$ cat src/rtl/chunked_adder_if.sv
// Operand/result handshake bundle for chunked_adder.
// The master drives operands and out_ready. The slave (the adder) returns
// in_ready, out_valid, sum and cout.
interface chunked_adder_if #(
    parameter int WIDTH = 32
);
    logic             in_valid;
    logic             in_ready;
    logic [WIDTH-1:0] a;
    logic [WIDTH-1:0] b;
    logic             cin;
    logic             out_valid;
    logic             out_ready;
    logic [WIDTH-1:0] sum;
    logic             cout;

    modport master (
        output in_valid, a, b, cin, out_ready,
        input  in_ready, out_valid, sum, cout
    );

    modport slave (
        input  in_valid, a, b, cin, out_ready,
        output in_ready, out_valid, sum, cout
    );
endinterface

$ cat src/rtl/chunked_adder.sv
// Multi-cycle adder that adds WIDTH-bit operands CHUNK bits per clock.
// The carry ripples from chunk to chunk through a register.
// A transaction is captured in IDLE and processed over N BUSY cycles.
// The result is then held in DONE until the consumer takes it.
module chunked_adder #(
    parameter int WIDTH = 32,
    parameter int CHUNK = 8
) (
    input  logic             clk,
    input  logic             rst,
    chunked_adder_if.slave   bus
);
    localparam int N  = (CHUNK >= 1) ? (WIDTH / CHUNK) : 1;
    localparam int IW = (N > 1) ? $clog2(N) : 1;

    if (CHUNK < 1) begin : g_bad_chunk
        $error("chunked_adder: CHUNK must be at least 1");
    end else if ((WIDTH % CHUNK) != 0) begin : g_bad_ratio
        $error("chunked_adder: WIDTH must be a multiple of CHUNK");
    end

    typedef enum logic [1:0] {
        S_IDLE = 2'd0,
        S_BUSY = 2'd1,
        S_DONE = 2'd2
    } state_t;

    state_t           state_q,     state_d;
    logic [IW-1:0]    i_q,         i_d;
    logic             carry_q,     carry_d;
    logic [WIDTH-1:0] a_q,         a_d;
    logic [WIDTH-1:0] b_q,         b_d;
    logic [WIDTH-1:0] sum_q,       sum_d;
    logic             cout_q,      cout_d;
    logic             in_ready_q,  in_ready_d;
    logic             out_valid_q, out_valid_d;
    logic [CHUNK:0]   chunk_res_s;

    // Handshake flags come straight from flops, so in_valid and out_ready
    // have no combinational route to any output.
    assign bus.in_ready  = in_ready_q;
    assign bus.out_valid = out_valid_q;
    assign bus.sum       = sum_q;
    assign bus.cout      = cout_q;

    // Next-state, chunk arithmetic and registered-output decode.
    always_comb begin
        state_d     = state_q;
        i_d         = i_q;
        carry_d     = carry_q;
        a_d         = a_q;
        b_d         = b_q;
        sum_d       = sum_q;
        cout_d      = cout_q;
        chunk_res_s = {(CHUNK+1){1'b0}};

        case (state_q)
            S_IDLE: begin
                if (bus.in_valid) begin
                    a_d     = bus.a;
                    b_d     = bus.b;
                    carry_d = bus.cin;
                    i_d     = {IW{1'b0}};
                    state_d = S_BUSY;
                end else begin
                    state_d = S_IDLE;
                end
            end
            S_BUSY: begin
                chunk_res_s = {1'b0, a_q[i_q*CHUNK +: CHUNK]}
                            + {1'b0, b_q[i_q*CHUNK +: CHUNK]}
                            + {{CHUNK{1'b0}}, carry_q};
                sum_d[i_q*CHUNK +: CHUNK] = chunk_res_s[CHUNK-1:0];
                carry_d = chunk_res_s[CHUNK];
                i_d     = i_q + IW'(1);
                if (i_q == IW'(N-1)) begin
                    cout_d  = chunk_res_s[CHUNK];
                    state_d = S_DONE;
                end else begin
                    state_d = S_BUSY;
                end
            end
            S_DONE: begin
                if (bus.out_ready) begin
                    state_d = S_IDLE;
                end else begin
                    state_d = S_DONE;
                end
            end
            default: begin
                state_d = S_IDLE;
            end
        endcase

        in_ready_d  = (state_d == S_IDLE);
        out_valid_d = (state_d == S_DONE);
    end

    // State and datapath registers; reset abandons any transaction in flight.
    always_ff @(posedge clk or posedge rst) begin
        if (rst) begin
            state_q     <= S_IDLE;
            i_q         <= {IW{1'b0}};
            carry_q     <= 1'b0;
            a_q         <= {WIDTH{1'b0}};
            b_q         <= {WIDTH{1'b0}};
            sum_q       <= {WIDTH{1'b0}};
            cout_q      <= 1'b0;
            in_ready_q  <= 1'b1;
            out_valid_q <= 1'b0;
        end else begin
            state_q     <= state_d;
            i_q         <= i_d;
            carry_q     <= carry_d;
            a_q         <= a_d;
            b_q         <= b_d;
            sum_q       <= sum_d;
            cout_q      <= cout_d;
            in_ready_q  <= in_ready_d;
            out_valid_q <= out_valid_d;
        end
    end
endmodule

$ cat src/flat_wrapper.sv
// flat-port wrapper written by rule: the top's interface ports become plain ports
module chunked_adder_flat 
#(
    parameter int WIDTH = 32,
    parameter int CHUNK = 8
)
  (clk, rst, bus_in_valid, bus_a, bus_b, bus_cin, bus_out_ready, bus_in_ready, bus_out_valid, bus_sum, bus_cout);
  chunked_adder_if #(.WIDTH(WIDTH)) bus_i ();
  input  logic clk;
  input  logic rst;
  input wire logic [$bits(bus_i.in_valid)-1:0] bus_in_valid;
  input wire logic [$bits(bus_i.a)-1:0] bus_a;
  input wire logic [$bits(bus_i.b)-1:0] bus_b;
  input wire logic [$bits(bus_i.cin)-1:0] bus_cin;
  input wire logic [$bits(bus_i.out_ready)-1:0] bus_out_ready;
  output wire logic [$bits(bus_i.in_ready)-1:0] bus_in_ready;
  output wire logic [$bits(bus_i.out_valid)-1:0] bus_out_valid;
  output wire logic [$bits(bus_i.sum)-1:0] bus_sum;
  output wire logic [$bits(bus_i.cout)-1:0] bus_cout;
  assign bus_i.in_valid = bus_in_valid;
  assign bus_i.a = bus_a;
  assign bus_i.b = bus_b;
  assign bus_i.cin = bus_cin;
  assign bus_i.out_ready = bus_out_ready;
  assign bus_in_ready = bus_i.in_ready;
  assign bus_out_valid = bus_i.out_valid;
  assign bus_sum = bus_i.sum;
  assign bus_cout = bus_i.cout;
  chunked_adder #(.WIDTH(WIDTH), .CHUNK(CHUNK)) u_core (.clk(clk), .rst(rst), .bus(bus_i));
endmodule
$ cat config.mk
export PLATFORM = ihp-sg13g2
export DESIGN_NAME = chunked_adder_flat
export DESIGN_NICKNAME = d
export VERILOG_FILES = /design/src/rtl/chunked_adder_if.sv /design/src/rtl/chunked_adder.sv /design/src/flat_wrapper.sv
export SDC_FILE = /design/constraint.sdc
export NUM_CORES = 1
export LEC_CHECK = 0
export BUFFER_PORTS_ARGS = -buffer_cell sg13g2_buf_2
export CAP_MARGIN = 20
export CELL_PAD_IN_SITES_DETAIL_PLACEMENT = 1
export CELL_PAD_IN_SITES_GLOBAL_PLACEMENT = 2
export CORE_UTILIZATION = 42
export CTS_CLUSTER_DIAMETER = 30
export CTS_CLUSTER_SIZE = 8
export DETAILED_ROUTE_END_ITERATION = 16
export PLACE_DENSITY_LB_ADDON = 0.12
export SYNTH_ARGS = -nofsm -noshare
export SYNTH_HDL_FRONTEND = slang
export SYNTH_SLANG_ARGS = --single-unit
$ cat constraint.sdc
create_clock -name clk -period 7.5 [get_ports clk]
set_input_delay 1.875 -clock clk [delete_from_list [all_inputs] [get_ports clk]]
set_output_delay 1.875 -clock clk [all_outputs]
set_load 0.1 [all_outputs]
* Word-level counts from Yosys, hierarchy flattened *
Cells that the tools add are included.

storage, ports and cells
  flip-flop bits (word level) = 104
  bits of input ports = 69
  logic and storage cells = 37

cells by class
  $add $sub $neg = 4
  equality and inequality tests = 5
  shift operators = 4
  multiplexer cells = 9
  reduce and logical (&&, ||, !) cells = 6

operators by type and width
  kind                                                                      number
  32-bit by 6-bit indexed part select with 8-bit output                     2
  5-bit negation with 34-bit output                                         1
  8-bit by 34-bit variable shift with 32-bit output (first input constant)  1
  8-bit by 34-bit indexed part select with 32-bit output                    1
  32-bit bitwise mux                                                        1
  8-bit by 8-bit adder with 9-bit output                                    1
  9-bit by 1-bit adder with 9-bit output                                    1
  2-bit == test (second input constant)                                     3
  2-bit 2-to-1 mux                                                          3
  2-bit case mux with 3 select lines                                        1
  2-bit AND reduction                                                       3
  2-bit zero test                                                           2
  2-bit case mux with 2 select lines                                        1
  2-bit by 1-bit adder with 2-bit output (second input constant)            1
  2-bit by 1-bit == test with 1-bit output (second input constant)          1
  1-bit 2-to-1 mux                                                          2
  2-bit != test (second input constant)                                     1
  1-bit case mux with 2 select lines                                        1
  2-bit nonzero test                                                        1

* Longest topological paths before layout *
Gate-level depths: netlist of run 1.

  depth after elaboration = 5
  gate-level depth with buffers = 10
  depth with buffers taken out = 6

* Worst setup path after synthesis of run 1 *
Ideal clock, no wire load.

  path type = input -> register
  from = in bus_in_valid
  to = reg u_core.a_q[0]
  library setup time = 122 ps
  arrival time = 2,625 ps
  path slack = 4,753 ps
  cell stages on the path = 5
  path buffers = 2
  cell sequence = inv_1 -> nor3_1 -> buf_1 -> buf_1 -> mux2_1

between the ends
  longest elaborated chain between the ends = 1

ends and longest elaborated chain
  what                                  line                  text
  start, declared                       flat_wrapper.sv:11    input wire logic [$bits(bus_i.in_valid)-1:0] bus_in_valid;
  2-bit AND reduction (no source line)  --
  end signal, assigned                  chunked_adder.sv:105  a_q <= {WIDTH{1'b0}};
  end, declared                         chunked_adder.sv:31   logic [WIDTH-1:0] a_q, a_d;

No other way between the ends.
A chain may end at the register's enable or synchronous reset.

* Final worst setup path of run 1 *
  from = in bus_in_valid
  to = reg u_core.a_q[25]

The elaborated chain is that of the path after synthesis.

==> metrics.md, run 1 <==
| Metric | Value |
|---|---|
| Worst path arrival time | 3.41 ns |
| Path depth of the worst reg2reg path | 8 |
| Cell count along the critical path | 8 |
| First-pass GRT wire length | 27400 um |
| Number of global-route vias before repair | 3968 |
| Top fanout value on the critical path | 8 |
| Number of buffers added on ports | 103 |
| Iter 0 DRT Violations | 124 |
| Max-capacitance violation count | 0 |
| Post-route DRC | 0 |
| Maximum achievable frequency | 310 MHz |
| Total count of max-transition violations in the final report | 0 |
| Leading area contributor after synthesis | sg13g2_dfrbpq_1 |
| Post-CTS setup buffer count | 0 |
| Count of state elements after synthesis | 103 |
| Final worst path period need | 3.23 ns |
| Io pins | 104 |
| Overall track demand over capacity in global routing | 7.33% |
| Min-Delay Path Depth | 2 |
| Critical Path Max Stage Delay | 0.26 ns |
| Routed len/inst | 32.4 um |
| Result of the run | finished, violations left |
| Worst path required time | 7.68 ns |
| Area share of the leading cell type in the synthesized netlist | 55.7% |
| Final wirelength | 17500 um |
| Fin nets | 603 |
| Via density | 6.37 |
| Fraction of final layout cells with drive strength greater than 1 | 22.9% |
| Most frequently used flop master after synthesis | sg13g2_dfrbpq_1 |
| Startpoint of the lowest-slack register-to-register path | u_core.i_q[0]$_DFFE_PP0P_ |
| PostCTS Resize Cnt | 0 |
| Hold EP | u_core.bus.sum[9]$_DFFE_PP0P_ |
| Synth Area per Inst | 22.4 sq um |
| Buf+Inv Stages, Crit Path | 6 |
| Worst max-slew margin expressed relative to the limit | 79.2% |
| Maximum number of pins on one net before global-route repair | 17 |
| Buffer levels on the longest clock path | 2 |
| Synth unique cells | 31 |
| Most frequently used cell type in the post-synthesis netlist | sg13g2_dfrbpq_1 |
| CP endpoint kind | register |
| Growth of design area from synthesis to finish | 18.3% |
| Pins over their fanout limit | 1 |
| Cell with the biggest individual delay on the critical path | sg13g2_nor3_1 |
| Routed via count | 3444 |
| Number of antenna violations at the first check in global routing | 0 |
| Final hold violation count | 0 |
| Count of endpoints failing setup in the final report | 0 |
| Synthesized cell area | 0.00907 sq mm |
| TritonCTS Sinks | 103 |
| Floorplan row count | 38 |
| Top post-synthesis cells by area | sg13g2_dfrbpq_1, sg13g2_mux2_1, sg13g2_mux4_1 |
| Total Die Area | 0.0331 sq mm |
| Number of detailed-route iterations in the first pass | 4 |
| Final total negative setup slack | 0 ns |
| Max Clock Skew | 0.00528 ns |
| Critical path launch point type | input port |
| Top cell family by delay on the critical path | buffers and inverters |
| Type of the tightest min-delay check | register to register |
| Min-delay src | u_core.bus.sum[9]$_DFFE_PP0P_ |
| Count of antenna-violating nets left after detailed routing | 0 |
| Portion of the post-synthesis area used by sequential elements | 55.7% |
| Hold-fix buffer count after cts | 0 |
| TritonCTS clock tree | done |
| Placer Congestion | 0.533 |
| Capture point of the worst reg-to-reg path | u_core.bus.sum[30]$_DFFE_PP0P_ |
| Detailed placement HPWL | 14000 um |
| Number of nets produced by synthesis | 473 |
| Worst reg2reg setup slack | 5.04 ns |
| Num tapcells | 0 |
| Most frequent cell on the critical path | sg13g2_buf_1 |
| Antenna Diode Count | 0 |
| Most instantiated cells after synthesis | sg13g2_dfrbpq_1, sg13g2_mux2_1, sg13g2_nand2_1, sg13g2_o21ai_1, sg13g2_buf_1 |
| Type of the worst setup path | input port to register |
| Final clock period utilization by the worst path | 43.1% |
| Horizontal extent of the die | 182 um |
| Failing checks | max-fanout violations |
| Clock tree root driver cell | sg13g2_buf_8 |
| Setup repair after global routing missed its margin | false |
| FILL cells | 1294 |
| Cell-by-cell trace of the critical path | buf_2 -> inv_1 -> nor3_1 -> buf_1 -> buf_1 -> buf_1 -> buf_1 -> mux2_1 |
| Number of warnings issued by yosys | 1 |
| Number of H-tree levels | 4 |
| Gate Count Post-Synth | 404 |
| Die boundary height | 182 um |
| TritonCTS Buffers | 17 |
| Clock slew at reported path FFs | 0.03 ns |
| Core outline area | 0.0210 sq mm |
| Starting density of the core | 43.1% |
| Transition time at the pin with the least slew margin | 0.521 ns |
| Remaining global-route overflow | 0 |
| Worst-Skew Late Latency | 0.29 ns |
## cell families (layout without fill, tap and decap cells)
logic type,count (synthesis),after routing,share of synthesized area [%]
AND/OR/NAND/NOR,116,116,11.3
flip-flops,103,103,55.7
multiplexers,85,85,20.6
AO/OA/AOI/OAI,55,55,6.56
buffers and inverters,32,169,3.86
XOR/XNOR,13,13,2.08
## sequential cells by signal, summed over array words and instances (netlist names)
signal and cells:
u_core.bus.cout 1, u_core.bus.sum 32, u_core.a_q 32, u_core.state_q 1, u_core.bus.out_valid 1, u_core.b_q 32, u_core.i_q 2, u_core.bus.in_ready 1
u_core.carry_q 1
## layout make-up
class,instances,area [sq um],share of cell area [%]
multi-input combinational,269,3670,34.2
clock buffer,17,749,6.98
timing repair buffer,137,1180,11.0
inverter,6,32.7,0.304
sequential,103,5050,47.0
clock inverter,9,49.0,0.457
## worst reg2reg max path, stage delays in order, from the launching register on
cell             delay [ns]
sg13g2_dfrbpq_1        0.33
sg13g2_buf_1           0.28
sg13g2_buf_1           0.30
sg13g2_mux4_1          0.27
sg13g2_a21oi_1         0.11
sg13g2_or3_1           0.26
sg13g2_a21o_1          0.18
sg13g2_a221oi_1        0.44
sg13g2_o21ai_1         0.15
## per-layer routing
metal	track usage, %	up-vias	routed length [um]
Metal5	0	-	0
Metal4	0	0	92
Metal2	16.9	1604	8830
Metal3	12.8	18	8600
Metal1	-	1822	-
## worst max path at each step
stage	startpoint	slack, ns	to
6_report	bus_in_valid	4.27	u_core.a_q[25]$_DFFE_PP0P_
5_1_grt	bus_in_valid	4.14	u_core.a_q[17]$_DFFE_PP0P_
4_1_cts	bus_in_valid	4.26	u_core.a_q[1]$_DFFE_PP0P_
3_5_place_dp	bus_in_valid	3.95	u_core.a_q[1]$_DFFE_PP0P_
3_3_place_gp	bus_in_valid	4.02	u_core.a_q[1]$_DFFE_PP0P_
2_1_floorplan	rst	3.65	u_core.a_q[0]$_DFFE_PP0P_
## metrics by stage
stage / instances / instance area [sq um] / setup slack, ns / hold slack [ns] / utilization [%]
CTS: 541 / 10700 / 4.26 / 0.285 / 51.0
floorplan: 404 / 9070 / 3.65 / 0.299 / -
detailed placement: 515 / 9930 / 3.95 / 0.276 / 47.2
global placement: 515 / 9930 / 4.02 / 0.270 / 47.2
global route: 541 / 10700 / 4.14 / 0.296 / 51.0
finish: 541 / 10700 / 4.27 / 0.282 / 51.0
## cell usage in the layout, fill, tap and decap left out, types with 6 or more instances in the layout
cell type / instances
sg13g2_mux4_1: 16
sg13g2_xnor2_1: 6
sg13g2_nand3_1: 9
sg13g2_inv_1: 15
sg13g2_or2_1: 9
sg13g2_nor2_1: 14
sg13g2_and2_1: 8
sg13g2_buf_2: 103
sg13g2_buf_1: 34
sg13g2_nand4_1: 11
sg13g2_nand2_1: 38
sg13g2_xor2_1: 7
sg13g2_buf_16: 16
sg13g2_mux2_1: 68
sg13g2_nand2b_1: 7
sg13g2_a221oi_1: 11
sg13g2_o21ai_1: 31
sg13g2_a21o_1: 9
sg13g2_dfrbpq_1: 103
Power of run 1 is not shown: default switching activity piles up to over one toggle a cycle in this logic, so the estimate is an artifact.
==> inputs of run 2 (changes only) <==
--- a/config.mk
+++ b/config.mk
@@ -9,7 +9,7 @@
 export CAP_MARGIN = 20
 export CELL_PAD_IN_SITES_DETAIL_PLACEMENT = 1
 export CELL_PAD_IN_SITES_GLOBAL_PLACEMENT = 2
-export CORE_UTILIZATION = 42
+export CORE_UTILIZATION = 36
 export CTS_CLUSTER_DIAMETER = 30
 export CTS_CLUSTER_SIZE = 8
 export DETAILED_ROUTE_END_ITERATION = 16
==> constraint.sdc (replaced) <==
create_clock -name clk -period 2.88 [get_ports clk]
set_input_delay 0.72 -clock clk [delete_from_list [all_inputs] [get_ports clk]]
set_output_delay 0.72 -clock clk [all_outputs]
set_load 0.1 [all_outputs]
==> run 2 against run 1 <==
Compared with the run above:
- the run still ends with max-fanout violations unresolved
- routed wire length increased by 7.7%
- first-iteration DRC count up 12%
- die area up 13%
- sequential share of layout area shrank 0.32 points
- setup slack worse by 3.4 ns
- critical path depth shrank 1
- clock-buffer cell count stayed put
- hold slack better by 0.00084 ns
==> metrics.md, run 2 (same netlist as run 1, synthesis figures left out) <==
| Metric | Value |
|---|---|
| Number of buffers added on ports | 103 |
| Fin nets | 609 |
| Transition time at the pin with the least slew margin | 0.542 ns |
| Hold-fix buffer count after cts | 0 |
| Most frequent standard cell in the layout excluding fill and tap cells | sg13g2_buf_2 |
| Setup repair after global routing missed its margin | false |
| Worst path required time | 3.06 ns |
| Failing checks | max-fanout violations |
| Final hold violation count | 0 |
| Number of detailed-route iterations in the first pass | 4 |
| Area used by multi-input combinational logic | 0.00367 sq mm |
| Routed len/inst | 34.5 um |
| Final clock period utilization by the worst path | 69.3% |
| PostCTS Resize Cnt | 0 |
| Global Route Metal3 Usage | 12.1% |
| Iter 0 DRT Violations | 139 |
| Io pins | 104 |
| Final wirelength | 18900 um |
| Critical path launch point type | register |
| Most frequent cells in the layout | sg13g2_buf_2, sg13g2_dfrbpq_1, sg13g2_mux2_1, sg13g2_nand2_1, sg13g2_buf_1 |
| Worst max-slew margin expressed relative to the limit | 78.4% |
| Min-delay src | u_core.bus.sum[22]$_DFFE_PP0P_ |
| Metal2 demand-to-capacity share in global routing | 16.2% |
| Critical Path Source | u_core.i_q[1]$_DFFE_PP0P_ |
| Starting density of the core | 36.9% |
| Clock slew at reported path FFs | 0.03 ns |
| Final total negative setup slack | 0 ns |
| Area post-placement | 0.0100 sq mm |
| Worst slack after detailed placement | 0.829 ns |
| Top fanout value on the critical path | 8 |
| First-pass GRT wire length | 28900 um |
| TritonCTS Buffers | 17 |
| Total count of max-transition violations in the final report | 0 |
| Type of the worst setup path | register to register |
| Floorplan row count | 41 |
| TritonCTS clock tree | done |
| Horizontal extent of the die | 194 um |
| TritonCTS Sinks | 103 |
| Number of global-route vias before repair | 4023 |
| FILL cells | 1589 |
| Worst reg2reg setup slack | 0.88 ns |
| Via density | 6.36 |
| Type of the tightest min-delay check | register to register |
| Minimum setup slack in the final design | 0.885 ns |
| Total Die Area | 0.0375 sq mm |
| Count of endpoints failing setup in the final report | 0 |
| Post-route DRC | 0 |
| Fraction of final layout cells with drive strength greater than 1 | 23.6% |
| Combined flip-flop and latch cell area | 0.00505 sq mm |
| CP endpoint kind | register |
| Worst-Skew Late Latency | 0.31 ns |
| Remaining global-route overflow | 0 |
| Total length of routed Metal3 wires | 9290 um |
| Antenna Diode Count | 0 |
| Buffer levels on the longest clock path | 2 |
| Number of H-tree levels | 4 |
| Detailed placement HPWL | 14900 um |
| Worst path arrival time | 2.17 ns |
| Max Clock Skew | 0.0123 ns |
| Count of antenna-violating nets left after detailed routing | 0 |
| Overall track demand over capacity in global routing | 7.02% |
| Growth of design area from synthesis to finish | 19.1% |
| Max-capacitance violation count | 0 |
| GRT Metal4 Usage | 0.119% |
| Result of the run | finished, violations left |
| Top Usage Layer GRT | Metal2 |
| Startpoint of the lowest-slack register-to-register path | u_core.i_q[1]$_DFFE_PP0P_ |
| Sum of Metal4 wire segment lengths after detailed routing | 154 um |
| Maximum achievable frequency | 501 MHz |
| Placer Congestion | 0.527 |
| Maximum number of pins on one net before global-route repair | 17 |
| Routed via count | 3477 |
| Cell area after layout | 0.0108 sq mm |
| Post-CTS setup buffer count | 0 |
| Num tapcells | 0 |
| Core outline area | 0.0245 sq mm |
| Number of antenna violations at the first check in global routing | 0 |
| Final worst path period need | 2.00 ns |
| Pins over their fanout limit | 1 |
| Tightest hold margin | 0.283 ns |
| Die boundary height | 194 um |
| Post-route Metal2 wirelength | 9420 um |
| Clock tree root driver cell | sg13g2_buf_8 |
run 2: cell count changes in the layout (fill, tap and decap cells not counted):
cell	before	now
sg13g2_buf_1	34	35
sg13g2_buf_8	1	2
sg13g2_buf_2	103	106
sg13g2_buf_4	0	1
run 2: final timing paths:
path,cells after the start,endpoint
hold reg to reg,2,u_core.bus.sum[22]$_DFFE_PP0P_
setup reg to reg,7,u_core.bus.sum[30]$_DFFE_PP0P_
min in group asynchronous,3,u_core.b_q[24]$_DFFE_PP0P_
setup / recovery,7,u_core.bus.sum[30]$_DFFE_PP0P_
hold / removal,2,u_core.bus.sum[22]$_DFFE_PP0P_
max in group asynchronous,5,u_core.a_q[23]$_DFFE_PP0P_
run 2: layout make-up:
cell class | instances | share of cell area (%)
Clock buffer | 17 | 6.94
Clock inverter | 9 | 0.454
Inverter | 6 | 0.302
Multi-Input combinational cell | 269 | 34.0
Sequential cell | 103 | 46.7
Timing Repair Buffer | 143 | 11.6
run 2: metrics by stage:
stage	cells	util, %
global placement	521	40.7
CTS	547	44.0
detailed placement	521	40.7
floorplan	404	-
global route	547	44.0
finish	547	44.0
run 2: per-layer routing:
layer,vias to the layer above,share of wire (%)
Metal4,0,0.82
Metal5,-,0
Metal2,1610,50
Metal1,1844,-
Metal3,23,49
run 2: worst max-delay path: stages, from the launching register on:
cell	delay (ns)
sg13g2_dfrbpq_1	0.30
sg13g2_buf_1	0.27
sg13g2_mux4_1	0.25
sg13g2_a21oi_1	0.11
sg13g2_or3_1	0.26
sg13g2_a21o_1	0.18
sg13g2_a221oi_1	0.37
sg13g2_o21ai_1	0.13
Power of run 2 is left out for the same reason.
==> inputs of run 3 (changes only) <==
==> constraint.sdc (replaced) <==
create_clock -name clk -period 1.8 [get_ports clk]
set_input_delay 0.45 -clock clk [delete_from_list [all_inputs] [get_ports clk]]
set_output_delay 0.45 -clock clk [all_outputs]
set_load 0.1 [all_outputs]
==> run 3 against run 2 <==
Compared with the run above:
- the flow still finishes with violations (max-fanout violations)
- flip-flop and latch count did not move
- register-to-register slack got worse by 0.81 ns
- cell count rose by 3.3%
- hold slack improved by 0.0015 ns
- clock-buffer cell count did not move
==> metrics.md, run 3 (same netlist as run 1, synthesis figures left out) <==
| Metric | Value |
|---|---|
| Result of the run | finished, violations left |
| Failing checks | max-fanout violations |
| Hold-fix buffer count after cts | 0 |
| Starting density of the core | 36.9% |
| Post-route DRC | 0 |
| Most frequent standard cell in the layout excluding fill and tap cells | sg13g2_buf_2 |
| Number of detailed-route iterations in the first pass | 4 |
| Final worst path period need | 1.73 ns |
| Worst path required time | 1.96 ns |
| Routed via count | 3570 |
| Count of antenna-violating nets left after detailed routing | 0 |
| Horizontal extent of the die | 194 um |
| Top cell family by delay on the critical path | simple AND/OR/NAND/NOR gates |
| Worst setup path endpoint | u_core.carry_q$_DFFE_PP0P_ |
| Overall track demand over capacity in global routing | 6.79% |
| TritonCTS Sinks | 103 |
| Startpoint of the lowest-slack register-to-register path | u_core.i_q[0]$_DFFE_PP0P_ |
| Most frequent cells in the layout | sg13g2_buf_2, sg13g2_dfrbpq_1, sg13g2_mux2_1, sg13g2_buf_1, sg13g2_nand2_1 |
| Setup repair after global routing missed its margin | true |
| Combined flip-flop and latch cell area | 0.00505 sq mm |
| Clock slew at reported path FFs | 0.03 ns |
| TritonCTS Buffers | 17 |
| Final clock period utilization by the worst path | 95.9% |
| Cell-by-cell trace of the critical path | buf_4 -> buf_4 -> mux4_1 -> xor2_1 -> nand4_1 -> a221oi_1 -> nor4_1 -> nor4_2 |
| Max Clock Skew | 0.0146 ns |
| Number of buffers added on ports | 103 |
| Transition time at the pin with the least slew margin | 0.343 ns |
| Via density | 6.32 |
| Capture point of the worst reg-to-reg path | u_core.carry_q$_DFFE_PP0P_ |
| Fraction of final layout cells with drive strength greater than 1 | 25.5% |
| Worst slack after detailed placement | 0.0197 ns |
| Antenna Diode Count | 0 |
| Type of the worst setup path | register to register |
| FILL cells | 1584 |
| Final wirelength | 18700 um |
| Max-capacitance violation count | 0 |
| Worst-Skew Late Latency | 0.31 ns |
| Path depth of the worst reg2reg path | 8 |
| Final hold violation count | 0 |
| Buffer levels on the longest clock path | 2 |
| Final total negative setup slack | 0 ns |
| Total count of max-transition violations in the final report | 0 |
| Io pins | 104 |
| Area used by multi-input combinational logic | 0.00367 sq mm |
| Count of endpoints failing setup in the final report | 0 |
| Top fanout value on the critical path | 7 |
| Critical path launch point type | register |
| Clock tree root driver cell | sg13g2_buf_8 |
| Critical Path Max Stage Delay | 0.33 ns |
| Growth of design area from synthesis to finish | 21.1% |
| Buf+Inv Stages, Crit Path | 2 |
| Detailed placement HPWL | 15000 um |
| Share of the core filled with cells in the final layout | 44.7% |
| Worst max-slew margin expressed relative to the limit | 86.3% |
| Die boundary height | 194 um |
| CP endpoint kind | register |
| Iter 0 DRT Violations | 155 |
| Number of global-route vias before repair | 4026 |
| Tightest hold margin | 0.284 ns |
| Worst path arrival time | 1.89 ns |
| First-pass GRT wire length | 28100 um |
| Remaining global-route overflow | 0 |
| Maximum achievable frequency | 579 MHz |
| Fin nets | 627 |
| Total Die Area | 0.0375 sq mm |
| Pins over their fanout limit | 1 |
| Number of antenna violations at the first check in global routing | 0 |
| Minimum setup slack in the final design | 0.0739 ns |
| Type of the tightest min-delay check | register to register |
| Num tapcells | 0 |
| Cell count along the critical path | 8 |
| Maximum number of pins on one net before global-route repair | 17 |
| TritonCTS clock tree | done |
| Worst reg2reg setup slack | 0.07 ns |
| Placer Congestion | 0.529 |
| Floorplan row count | 41 |
| Critical Path Source | u_core.i_q[0]$_DFFE_PP0P_ |
| Core outline area | 0.0245 sq mm |
| Most frequent cell on the critical path | sg13g2_buf_4 |
| Number of H-tree levels | 4 |
| Cell with the biggest individual delay on the critical path | sg13g2_mux4_1 |
| Routed len/inst | 33.1 um |
[run 3: cell types whose count changed in the layout (fill, tap and decap cells not counted), sizes merged]
cell | previous run | this run
buf | 160 | 178
[run 3: worst min path at each step]
| stage | startpoint | slack (ns) | endpoint | cells past startpoint |
|---|---|---|---|---|
| final | u_core.bus.sum[9]$_DFFE_PP0P_ | 0.28 | u_core.bus.sum[9]$_DFFE_PP0P_ | 2 |
| after global routing | bus_b[17] | 0.30 | u_core.b_q[17]$_DFFE_PP0P_ | 2 |
| after CTS | u_core.bus.sum[9]$_DFFE_PP0P_ | 0.29 | u_core.bus.sum[9]$_DFFE_PP0P_ | 2 |
| after detailed placement | u_core.bus.sum[9]$_DFFE_PP0P_ | 0.28 | u_core.bus.sum[9]$_DFFE_PP0P_ | 2 |
| after global placement | u_core.bus.sum[9]$_DFFE_PP0P_ | 0.27 | u_core.bus.sum[9]$_DFFE_PP0P_ | 2 |
| after floorplan | u_core.b_q[12]$_DFFE_PP0P_ | 0.30 | u_core.b_q[12]$_DFFE_PP0P_ | 1 |
[run 3: metal layers]
metal | wire length (um) | share of wire, % | track usage [%]
Metal2 | 9200 | 49 | 15.2
Metal5 | 0 | 0 | 0
Metal3 | 9360 | 50 | 12.2
Metal4 | 135 | 0.72 | 0
[run 3: cell type report]
class | instances | area share [%]
inverter | 6 | 0.314
clock buffer | 17 | 6.83
clock inverter | 9 | 0.446
sequential | 103 | 46.0
multi-input combinational | 269 | 33.4
timing repair buffer | 161 | 13.0
[run 3: repair_timing]
action	CTS	global route
setup buffers	0	5
gates resized for setup	0	4
endpoints found under the setup margin	0	10
[run 3: through the flow]
| stage | cells | area [sq um] |
|---|---|---|
| after floorplan | 404 | 9070 |
| after global placement | 534 | 10100 |
| after detailed placement | 534 | 10100 |
| after CTS | 560 | 10900 |
| after global routing | 565 | 11000 |
| final | 565 | 11000 |
[run 3: worst reg2reg max path, stage delays in order, from the launching register on]
cell             delay [ns]
sg13g2_dfrbpq_1        0.21
sg13g2_buf_4           0.15
sg13g2_buf_4           0.14
sg13g2_mux4_1          0.33
sg13g2_xor2_1          0.19
sg13g2_nand4_1         0.16
sg13g2_a221oi_1        0.18
sg13g2_nor4_1          0.11
sg13g2_nor4_2          0.12
Power of run 3 is left out for the same reason.
